[src/rtl/free_id_arbiter_pkg.sv]
`default_nettype none
// ============================================================================
// Module   : free_id_arbiter_pkg
// Purpose  : Shared constants and helpers for the free-ID arbiter. It covers
//            the port-index width, the default counter width, and the offset
//            of a slice inside a packed per-port bus.
// Ports    : none (package)
// Revision : 1.0 - initial release
// ============================================================================
package free_id_arbiter_pkg;

    // Default occupancy-counter width. It must satisfy 2**width > pool size.
    localparam int unsigned c_DEF_CNT_WIDTH = 6;

    // Width of an index into n ports. The result is never narrower than 1 bit.
    function automatic int unsigned f_idx_width(input int unsigned n);
        return (n > 1) ? $clog2(n) : 1;
    endfunction

    // LSB position of element idx in a packed bus of width-bit elements.
    function automatic int unsigned f_slice_lsb(input int unsigned idx,
                                                input int unsigned width);
        return idx * width;
    endfunction

endpackage
`default_nettype wire

[src/rtl/free_id_arbiter_rr.sv]
`default_nettype none
// ============================================================================
// Module   : free_id_arbiter_rr
// Purpose  : Round-robin arbiter. It grants the first request found at or
//            after the pointer, with zero latency. After each grant, the
//            pointer moves one past the winner.
// Ports    : clk, reset   - clock, synchronous active-high reset
//            i_req        - request vector
//            i_en         - arbitration enable; no grant while low
//            o_gnt        - one-hot grant
//            o_idx        - index of the granted requester
//            o_any        - a grant is issued this cycle
//            o_ptr        - current round-robin pointer
// Revision : 1.0 - initial release
// ============================================================================
module free_id_arbiter_rr #(
    parameter int unsigned N     = 4,
    parameter int unsigned IDX_W = 2
) (
    input  logic             clk,
    input  logic             reset,
    input  logic [N-1:0]     i_req,
    input  logic             i_en,
    output logic [N-1:0]     o_gnt,
    output logic [IDX_W-1:0] o_idx,
    output logic             o_any,
    output logic [IDX_W-1:0] o_ptr
);

    logic [IDX_W-1:0] r_ptr;
    // One extra bit holds ptr+k before it wraps back below N.
    logic [IDX_W:0]   w_cand;

    always_comb begin
        o_gnt  = '0;
        o_idx  = '0;
        o_any  = 1'b0;
        w_cand = '0;
        for (int k = 0; k < int'(N); k++) begin
            w_cand = {1'b0, r_ptr} + (IDX_W+1)'(k);
            if (w_cand >= (IDX_W+1)'(N)) begin
                w_cand = w_cand - (IDX_W+1)'(N);
            end
            if (i_en && !o_any && i_req[w_cand[IDX_W-1:0]]) begin
                o_any = 1'b1;
                o_idx = w_cand[IDX_W-1:0];
            end
        end
        if (o_any) begin
            o_gnt[o_idx] = 1'b1;
        end
    end

    always_ff @(posedge clk) begin
        if (reset) begin
            r_ptr <= '0;
        end else if (o_any) begin
            r_ptr <= (o_idx == IDX_W'(N-1)) ? '0 : o_idx + 1'b1;
        end
    end

    assign o_ptr = r_ptr;

endmodule
`default_nettype wire

[src/rtl/free_id_arbiter.sv]
`default_nettype none
// ============================================================================
// Module   : free_id_arbiter
// Purpose  : Shares one FWFT free-buffer-ID FIFO among NUM_PORTS requesters.
//            Allocations pop the free list and releases push it. Each side
//            is arbitrated round-robin on its own. The block enforces a
//            per-port quota, tracks total and per-port occupancy, and flags
//            over-release with a sticky per-port bit.
// Ports    : clk, reset                        - clock, sync active-high reset
//            alloc_req/alloc_gnt/alloc_id      - allocation handshake
//            release_valid/release_id/release_ready - release handshake
//            fifo_empty_n/fifo_dout/fifo_read/fifo_read_ce    - free-list pop
//            fifo_full_n/fifo_din/fifo_write/fifo_write_ce    - free-list push
//            in_use, port_in_use               - occupancy counters
//            err_underflow                     - sticky over-release flags
// Revision : 1.0 - initial release
// ============================================================================
module free_id_arbiter
    import free_id_arbiter_pkg::*;
#(
    parameter int unsigned NUM_PORTS = 4,
    parameter int unsigned ID_WIDTH  = 5,
    parameter int unsigned NUM_IDS   = 32,
    parameter int unsigned QUOTA     = 8,
    parameter int unsigned CNT_WIDTH = c_DEF_CNT_WIDTH
) (
    input  logic                           clk,
    input  logic                           reset,
    input  logic [NUM_PORTS-1:0]           alloc_req,
    output logic [NUM_PORTS-1:0]           alloc_gnt,
    output logic [ID_WIDTH-1:0]            alloc_id,
    input  logic [NUM_PORTS-1:0]           release_valid,
    input  logic [NUM_PORTS*ID_WIDTH-1:0]  release_id,
    output logic [NUM_PORTS-1:0]           release_ready,
    input  logic                           fifo_empty_n,
    input  logic [ID_WIDTH-1:0]            fifo_dout,
    output logic                           fifo_read,
    output logic                           fifo_read_ce,
    input  logic                           fifo_full_n,
    output logic [ID_WIDTH-1:0]            fifo_din,
    output logic                           fifo_write,
    output logic                           fifo_write_ce,
    output logic [CNT_WIDTH-1:0]           in_use,
    output logic [NUM_PORTS*CNT_WIDTH-1:0] port_in_use,
    output logic [NUM_PORTS-1:0]           err_underflow
);

    localparam int unsigned c_IDX_W   = f_idx_width(NUM_PORTS);
    localparam logic [CNT_WIDTH-1:0] c_QUOTA   = CNT_WIDTH'(QUOTA);
    localparam logic [CNT_WIDTH-1:0] c_NUM_IDS = CNT_WIDTH'(NUM_IDS);

    logic [NUM_PORTS-1:0] w_elig;
    logic [NUM_PORTS-1:0] w_agnt;
    logic [NUM_PORTS-1:0] w_rrdy;
    logic [c_IDX_W-1:0]   w_aidx;
    logic [c_IDX_W-1:0]   w_ridx;
    logic [c_IDX_W-1:0]   w_aptr;
    logic [c_IDX_W-1:0]   w_rptr;
    logic                 w_aany;
    logic                 w_rany;
    logic [CNT_WIDTH-1:0] r_in_use;

    // Both arbiters are disabled during reset. This blocks all handshakes
    // while the free list re-initializes.
    free_id_arbiter_rr #(.N(NUM_PORTS), .IDX_W(c_IDX_W)) u_alloc_rr (
        .clk   (clk),
        .reset (reset),
        .i_req (w_elig),
        .i_en  (fifo_empty_n & ~reset),
        .o_gnt (w_agnt),
        .o_idx (w_aidx),
        .o_any (w_aany),
        .o_ptr (w_aptr)
    );

    free_id_arbiter_rr #(.N(NUM_PORTS), .IDX_W(c_IDX_W)) u_release_rr (
        .clk   (clk),
        .reset (reset),
        .i_req (release_valid),
        .i_en  (fifo_full_n & ~reset),
        .o_gnt (w_rrdy),
        .o_idx (w_ridx),
        .o_any (w_rany),
        .o_ptr (w_rptr)
    );

    assign alloc_gnt     = w_agnt;
    assign alloc_id      = fifo_dout;
    assign fifo_read     = w_aany;
    assign release_ready = w_rrdy;
    assign fifo_din      = release_id[f_slice_lsb(32'(w_ridx), ID_WIDTH) +: ID_WIDTH];
    assign fifo_write    = w_rany;
    assign fifo_read_ce  = ~reset;
    assign fifo_write_ce = ~reset;

    for (genvar gi = 0; gi < int'(NUM_PORTS); gi++) begin : g_port
        logic [CNT_WIDTH-1:0] r_cnt;
        logic                 r_err;
        logic                 w_a;
        logic                 w_r;

        assign w_a = w_agnt[gi];
        assign w_r = w_rrdy[gi];
        // Eligibility uses the registered count. A release in the same
        // cycle does not free quota until the next edge.
        assign w_elig[gi] = alloc_req[gi] && (r_cnt < c_QUOTA);

        always_ff @(posedge clk) begin
            if (reset) begin
                r_cnt <= '0;
                r_err <= 1'b0;
            end else begin
                if (w_r && (r_cnt == '0)) begin
                    r_err <= 1'b1;
                end
                if (w_a && !w_r) begin
                    r_cnt <= r_cnt + 1'b1;
                end else if (w_r && !w_a && (r_cnt != '0)) begin
                    r_cnt <= r_cnt - 1'b1;
                end
            end
        end

        assign port_in_use[f_slice_lsb(gi, CNT_WIDTH) +: CNT_WIDTH] = r_cnt;
        assign err_underflow[gi] = r_err;
    end

    // The total can never legitimately exceed the pool size. On underflow,
    // the total saturates at 0.
    always_ff @(posedge clk) begin
        if (reset) begin
            r_in_use <= '0;
        end else if (w_aany && !w_rany && (r_in_use != c_NUM_IDS)) begin
            r_in_use <= r_in_use + 1'b1;
        end else if (w_rany && !w_aany && (r_in_use != '0)) begin
            r_in_use <= r_in_use - 1'b1;
        end
    end

    assign in_use = r_in_use;

    // The pointers are observable only through grant order.
    logic w_unused;
    assign w_unused = ^{w_aptr, w_rptr};

endmodule
`default_nettype wire

[config.mk]
export PLATFORM = asap7
export DESIGN_NAME = free_id_arbiter
export DESIGN_NICKNAME = d
export VERILOG_FILES = /design/src/rtl/free_id_arbiter_pkg.sv /design/src/rtl/free_id_arbiter_rr.sv /design/src/rtl/free_id_arbiter.sv
export SDC_FILE = /design/constraint.sdc
export NUM_CORES = 1
export LEC_CHECK = 0
export BUFFER_PORTS_ARGS = -buffer_cell BUFx2_ASAP7_75t_R
export CELL_PAD_IN_SITES_DETAIL_PLACEMENT = 0
export CELL_PAD_IN_SITES_GLOBAL_PLACEMENT = 2
export CORE_UTILIZATION = 37
export CORNER = WC
export CTS_BUF_LIST = BUFx16f_ASAP7_75t_R
export DETAILED_ROUTE_END_ITERATION = 10
export MAX_ROUTING_LAYER = M5
export PLACE_DENSITY_LB_ADDON = 0.1
export SYNTH_ARGS = -nofsm -noshare
export SYNTH_HDL_FRONTEND = slang
export SYNTH_SLANG_ARGS = --single-unit
[constraint.sdc]
# times in ps, capacitances in fF
create_clock -name clk -period 1310 [get_ports clk]
set_input_delay 65.5 -clock clk [delete_from_list [all_inputs] [get_ports clk]]
set_output_delay 65.5 -clock clk [all_outputs]
set_load 1 [all_outputs]
==> results.cfg, run 1 <==
[sta]
setup_viol = 0
worstMarginPinSlew_ps = 196
max_freq_mhz = 1140
slew_headroom_pct = 38.8
drv_slew = 0
hold_violations = 0
grt_setup_unrepaired = no
setup_slack_ps = 430
setup_tns_ps = 0
period_needed_ps = 880
hold_ws_ps = 78.9
fin_crit_sh_pct = 67.2
skew_ps = 3.37

[cts]
clk_pin_slew_ps = 15
clkSinkCount = 38
clk_latency_ps = 57
cts_tree = done
root_buffer = BUFx16f
cts_hold_buf = 0
clock_path_buffers = 2
cts-resized-gates = 0
htreeDepth = 2
post-cts-setup-buffers = 0
cts_made_buffers = 5

[logic_synthesis]
synth_commonest_cells = INVx1, AO21x1, DFFHQNx1
synth_area_leader_cell = DFFHQNx1
yosys.area_share.simple_pct = 30.7
synthAdderAreaFrac_pct = 2.32
synth_async_sr_flop_share_pct = 0
syn-cell-area_um2 = 52.9
synth.area.top_cells = DFFHQNx1, AO21x1, AND3x1
synth.avg_cell_area_um2 = 0.119
syn_inst = 445
synth_flop_cell = DFFHQNx1
synth_comb_area_leader = compound AO/OA/AOI/OAI gates
synth_compound_gate_area_share_pct = 33.1
synthXorXnorAreaFrac_pct = 1.21
yosys_register_bits = 38
yosys_warnings = 1
postSynthNetCount = 488
synth_most_common_cell = INVx1
synth_cell_types = 43
synth_top_area_share_pct = 20.9
ys_seq_area_share_pct = 20.9

[placed_design]
place.gp.congestion = 0.561
place_ws_ps = 370
io_buffers = 82
post-dp-hpwl_um = 963

[flow_run]
cap_viol_max_count = 0

[floorplanning]
core_um2 = 138
ios = 93
die_y_um = 14.0
die_w_um = 14.0
start_util_pct = 38.4
row_count = 43
die-area_um2 = 195

[power_and_ir_drop]
finalPower_w = 0.000207
ir_worst_vdd_mv = 1.20
p_leak_nw = 733
power_density_nw_per_um2 = 3460

[global_route]
grt_pass1_vias = 3989
gr-total-overflow = 0
grtUsageTotal_pct = 9.98
grt_pass1_wl_um = 1930
grt_max_degree = 23

[cells_and_area]
final_net_count = 538
num_antenna_cells = 0
area_growth_pct = 13.0
drive_gt1_share_pct = 39.2

[critical_path]
critPathLaunchType = flop
path_max_fanout = 18
worstPathRequired_ps = 1346
critical_path_class = reg -> reg
crit_arrival_ps = 916
end_kind = flop

[drt]
vias_per_cell = 7.20
ant_nets = 0
drtPass1Iterations = 3
drc = 0
wirelength_um = 1220
drtIter0Drc = 101
routedWlPerCell_um = 2.09
vias = 4185

[min_path]
hold_path.class = in -> reg

[status]
status = complete, no violations
## area by class of cell
cell class                      instances  area [um^2]
Fill cell                             730         78.1
Sequential cell                        38         11.1
Inverter                               59         2.76
Timing Repair Buffer                   84         6.12
Tap cell                               86         2.51
Multi-Input combinational cell        307         35.6
Clock inverter                          2        0.117
Clock buffer                            5         1.60
## critical path, stage by stage (launching register included)
cell      delay, ps
DFFHQNx1         70
BUFx2            73
INVx1            72
AO21x1           57
OR4x1            66
OAI21x1          49
INVx1            59
OR3x1            77
FAx1             65
INVx1            41
FAx1             57
INVx1            32
AND4x1           29
AO21x1           34
XNOR2x2          43
AND2x2           29
## per-layer routing
metal,routed length [um],track usage [%]
M7,0,-
M6,0,-
M5,48,2.32
M4,69,2.27
M3,579,14.6
M2,517,18.2
## report_power, final
| part | total (W) | internal, W | switching [W] |
|---|---|---|---|
| combinational | 0.000121 | 0.0000578 | 0.0000623 |
| clock | 0.0000321 | 0.0000208 | 0.0000112 |
| sequential | 0.0000540 | 0.0000419 | 0.0000120 |
## cell usage in the layout (no fill, tap or decap), types with 2 or more instances in the layout
cell      count
AO21x1       38
AND5x1        5
AO32x1        2
AO221x1       2
NOR2x1       11
AND2x2       23
OR4x1         4
OA211x2      14
OR2x2        10
AND5x2        3
AOI221x1      4
AND4x1       20
OA31x2        7
AOI21x1      16
BUFx16f       5
OR5x1         4
AO211x2       9
INVx3         2
XNOR2x2       3
BUFx2        84
INVx2         6
NOR3x2        2
AOI211x1     12
OA21x2       19
INVx1        52
NAND3x1       4
NAND2x1      17
OAI21x1       9
DFFHQNx1     38
OR3x1        18
AND3x1       37
FAx1          6
## metrics by stage
| step | std cells | cell area, um^2 | utilization (%) |
|---|---|---|---|
| detailed placement | 574 | 58.1 | 42.1 |
| CTS | 581 | 59.8 | 43.3 |
| global placement | 574 | 58.1 | 42.1 |
| floorplan | 445 | 52.9 | - |
| global route | 581 | 59.8 | 43.3 |
| finish | 581 | 59.8 | 43.3 |
## path summary, 6_finish.rpt
kind / startpoint / to / slack (ps) / cells after the start
hold / removal: reset / g_port[0].r_cnt[0] / 79 / 2
setup reg to reg: u_release_rr.o_ptr[0] / in_use[3] / 430 / 15
hold reg to reg: g_port[2].r_err / g_port[2].r_err / 99 / 2
setup / recovery: u_release_rr.o_ptr[0] / in_use[3] / 430 / 15
## registers in the layout, indices dropped and copies added, names as in the netlist
register,count
g_port.r_cnt,24
in_use,6
g_port.r_err,4
u_alloc_rr.o_ptr,2
u_release_rr.o_ptr,2
## cell families after synthesis
logic type	count (synthesis)
AOI/OAI and AO/OA	136
xor gates and xnor gates	4
buffers and inverters	100
adders and majority gates	6
DFF	38
and+or+nand+nor	161
Power figures use the tool's default switching activity.
==> run 2: changes to the inputs <==
--- a/config.mk
+++ b/config.mk
@@ -8,7 +8,7 @@
 export BUFFER_PORTS_ARGS = -buffer_cell BUFx2_ASAP7_75t_R
 export CELL_PAD_IN_SITES_DETAIL_PLACEMENT = 0
 export CELL_PAD_IN_SITES_GLOBAL_PLACEMENT = 2
-export CORE_UTILIZATION = 37
+export CORE_UTILIZATION = 35
 export CORNER = WC
 export CTS_BUF_LIST = BUFx16f_ASAP7_75t_R
 export DETAILED_ROUTE_END_ITERATION = 10
==> constraint.sdc (replaced) <==
# times in ps, capacitances in fF
create_clock -name clk -period 910 [get_ports clk]
set_input_delay 45.5 -clock clk [delete_from_list [all_inputs] [get_ports clk]]
set_output_delay 45.5 -clock clk [all_outputs]
set_load 1 [all_outputs]
==> run 2 against run 1 <==
Final cell count up 1.4%; via count up 0.81%; core utilization down 2.8 points; total power up 47%; global-route usage down 0.32 points; clock skew up 0.65 ps; register-to-register slack worse by 350 ps; critical path type unchanged; largest cell class unchanged.
==> results.cfg, run 2 (synthesized netlist as in run 1, its figures left out) <==
[sta]
drv_slew = 0
setup_tns_ps = 0
fin_crit_sh_pct = 90.8
worstMarginPinSlew_ps = 200
skew_ps = 4.02
setup_slack_ps = 83.7
period_needed_ps = 826
max_freq_mhz = 1210
grt_setup_unrepaired = no
slew_headroom_pct = 37.6
hold_violations = 0
setup_viol = 0

[cells_and_area]
register_area_um2 = 11.1
regMostFlops = g_port.r_cnt
num_antenna_cells = 0
final_cell_mix = BUFx2, INVx1, AO21x1
multiInputGateArea_um2 = 35.6
stdcell_count = 589
final_net_count = 541
area_growth_pct = 14.3
drive_gt1_share_pct = 39.9
fin_util_pct = 40.6
largest_reg_flops = 24
layout_commonest_cell = BUFx2
fillers = 781

[critical_path]
cpMostUsedCell = INVx1
r2r_cells = 14
endpoint = in_use[3]
critical_path_class = reg -> reg
critPathLaunchType = flop
cp.depth = 14
regToRegSetupSlack_ps = 84
end_kind = flop
crit_arrival_ps = 864
r2r_start = u_release_rr.o_ptr[0]
worstPathRequired_ps = 948
worstSetupStartpoint = u_release_rr.o_ptr[0]
r2r-end = in_use[3]
crit_slowest_cell = DFFHQNx2
worstPathCellList = INVx1, AO21x1, OR4x1, OAI21x1, INVx1, OR3x1, FAx1, INVx1, FAx1, INVx1, AND4x1, AO21x1, XNOR2x2, AND2x2
cp.buffers_inverters = 4
max_stage_delay_ps = 127
crit_family = simple AND/OR/NAND/NOR gates
path_max_fanout = 15

[cts]
clkSinkCount = 38
root_buffer = BUFx16f
htreeDepth = 2
post-cts-setup-buffers = 0
clk_latency_ps = 57
clock_path_buffers = 2
cts_made_buffers = 5
cts_tree = done
clk_pin_slew_ps = 16
cts_hold_buf = 0

[drt]
vias_per_cell = 7.16
wl_m4_um = 81
vias = 4219
routedWlPerCell_um = 2.11
wl_m2_um = 524
ant_nets = 0
drtIter0Drc = 92
wirelength_um = 1240
drtPass1Iterations = 3
drc = 0
wl_m3_um = 588

[floorplanning]
row_count = 45
core_um2 = 149
die_w_um = 14.3
start_util_pct = 35.5
die_y_um = 14.3
die-area_um2 = 204
ios = 93

[power_and_ir_drop]
clockPowerShare_pct = 17.4
finalPower_w = 0.000305
power_density_nw_per_um2 = 5040
combPwrFrac_pct = 57.4
swShare_pct = 40.8
ir_worst_vdd_mv = 1.20
p_int_w = 0.000180
p_leak_nw = 743
p_switching_w = 0.000124
p_seq_share_pct = 25.3

[placed_design]
dp_cells = 581
place_ws_ps = 32.4
io_buffers = 82
place.gp.congestion = 0.601
post-dp-hpwl_um = 996

[min_path]
hold_path.class = in -> reg

[global_route]
grt_max_degree = 18
grt_pass1_vias = 3976
grtUsageTotal_pct = 9.66
gr-total-overflow = 0
grt_pass1_wl_um = 1980

[flow_run]
cap_viol_max_count = 0

[status]
status = complete, no violations
-- run 2: changes by cell type in the layout (fill, tap and decap cells not counted) --
cell	change
DFFHQNx2	+1
BUFx2	+3
DFFHQNx1	-1
BUFx16f	+1
-- run 2: final cells by class --
cell class                      count  share of cell area, %
Sequential cell                    38                   18.4
Clock inverter                      2                  0.193
Multi-Input combinational cell    307                   58.9
Timing Repair Buffer               87                   10.5
Inverter                           59                   4.56
Clock buffer                        6                   3.18
Tap cell                           90                   4.34
-- run 2: worst min-delay path by stage --
stage                    start            endpoint  cells past startpoint
3_3_place_gp      fifo_dout[0]         alloc_id[0]                      0
3_5_place_dp      fifo_dout[0]         alloc_id[0]                      0
6_report                 reset  g_port[0].r_cnt[0]                      3
5_1_grt           fifo_dout[0]         alloc_id[0]                      0
4_1_cts                  reset  g_port[0].r_cnt[0]                      3
2_1_floorplan  g_port[1].r_err     g_port[1].r_err                      2
-- run 2: worst reg2reg max path: stages, from the launching register on --
cell and delay, ps:
DFFHQNx2 127, INVx1 68, AO21x1 52, OR4x1 69
OAI21x1 44, INVx1 48, OR3x1 74, FAx1 66
INVx1 41, FAx1 54, INVx1 30, AND4x1 29
AO21x1 34, XNOR2x2 43, AND2x2 28
-- run 2: timing repair --
item | CTS | global route
endpoints found under the hold margin | 0 | 0
resized for setup | 0 | 1
endpoints found under the setup margin | 0 | 1
-- run 2: layer usage --
metal | vias up | share of wire (%) | global-route usage, %
M1 | 1672 | - | -
M2 | 2260 | 42 | 17.1
M3 | 218 | 47 | 14.5
M4 | 69 | 6.5 | 2.22
M5 | 0 | 3.7 | 2.31
M6 | 0 | 0 | -
M7 | - | 0 | -
-- run 2: metrics by stage --
step	hold slack, ps	area [um^2]
3_3_place_gp	91.0	58.4
5_1_grt	91.0	60.4
6_report	88.0	60.4
4_1_cts	89.9	60.4
2_1_floorplan	95.1	52.9
3_5_place_dp	91.0	58.4
-- run 2: power groups by stage --
stage	clock network (W)	logic [W]	registers (W)
final	0.0000530	0.000175	0.0000770
after global routing	0.0000555	0.000185	0.0000782
after CTS	0.0000540	0.000176	0.0000770
after detailed placement	0	0.000175	0.0000780
after global placement	0	0.000176	0.0000782
after floorplan	0	0.000158	0.0000721
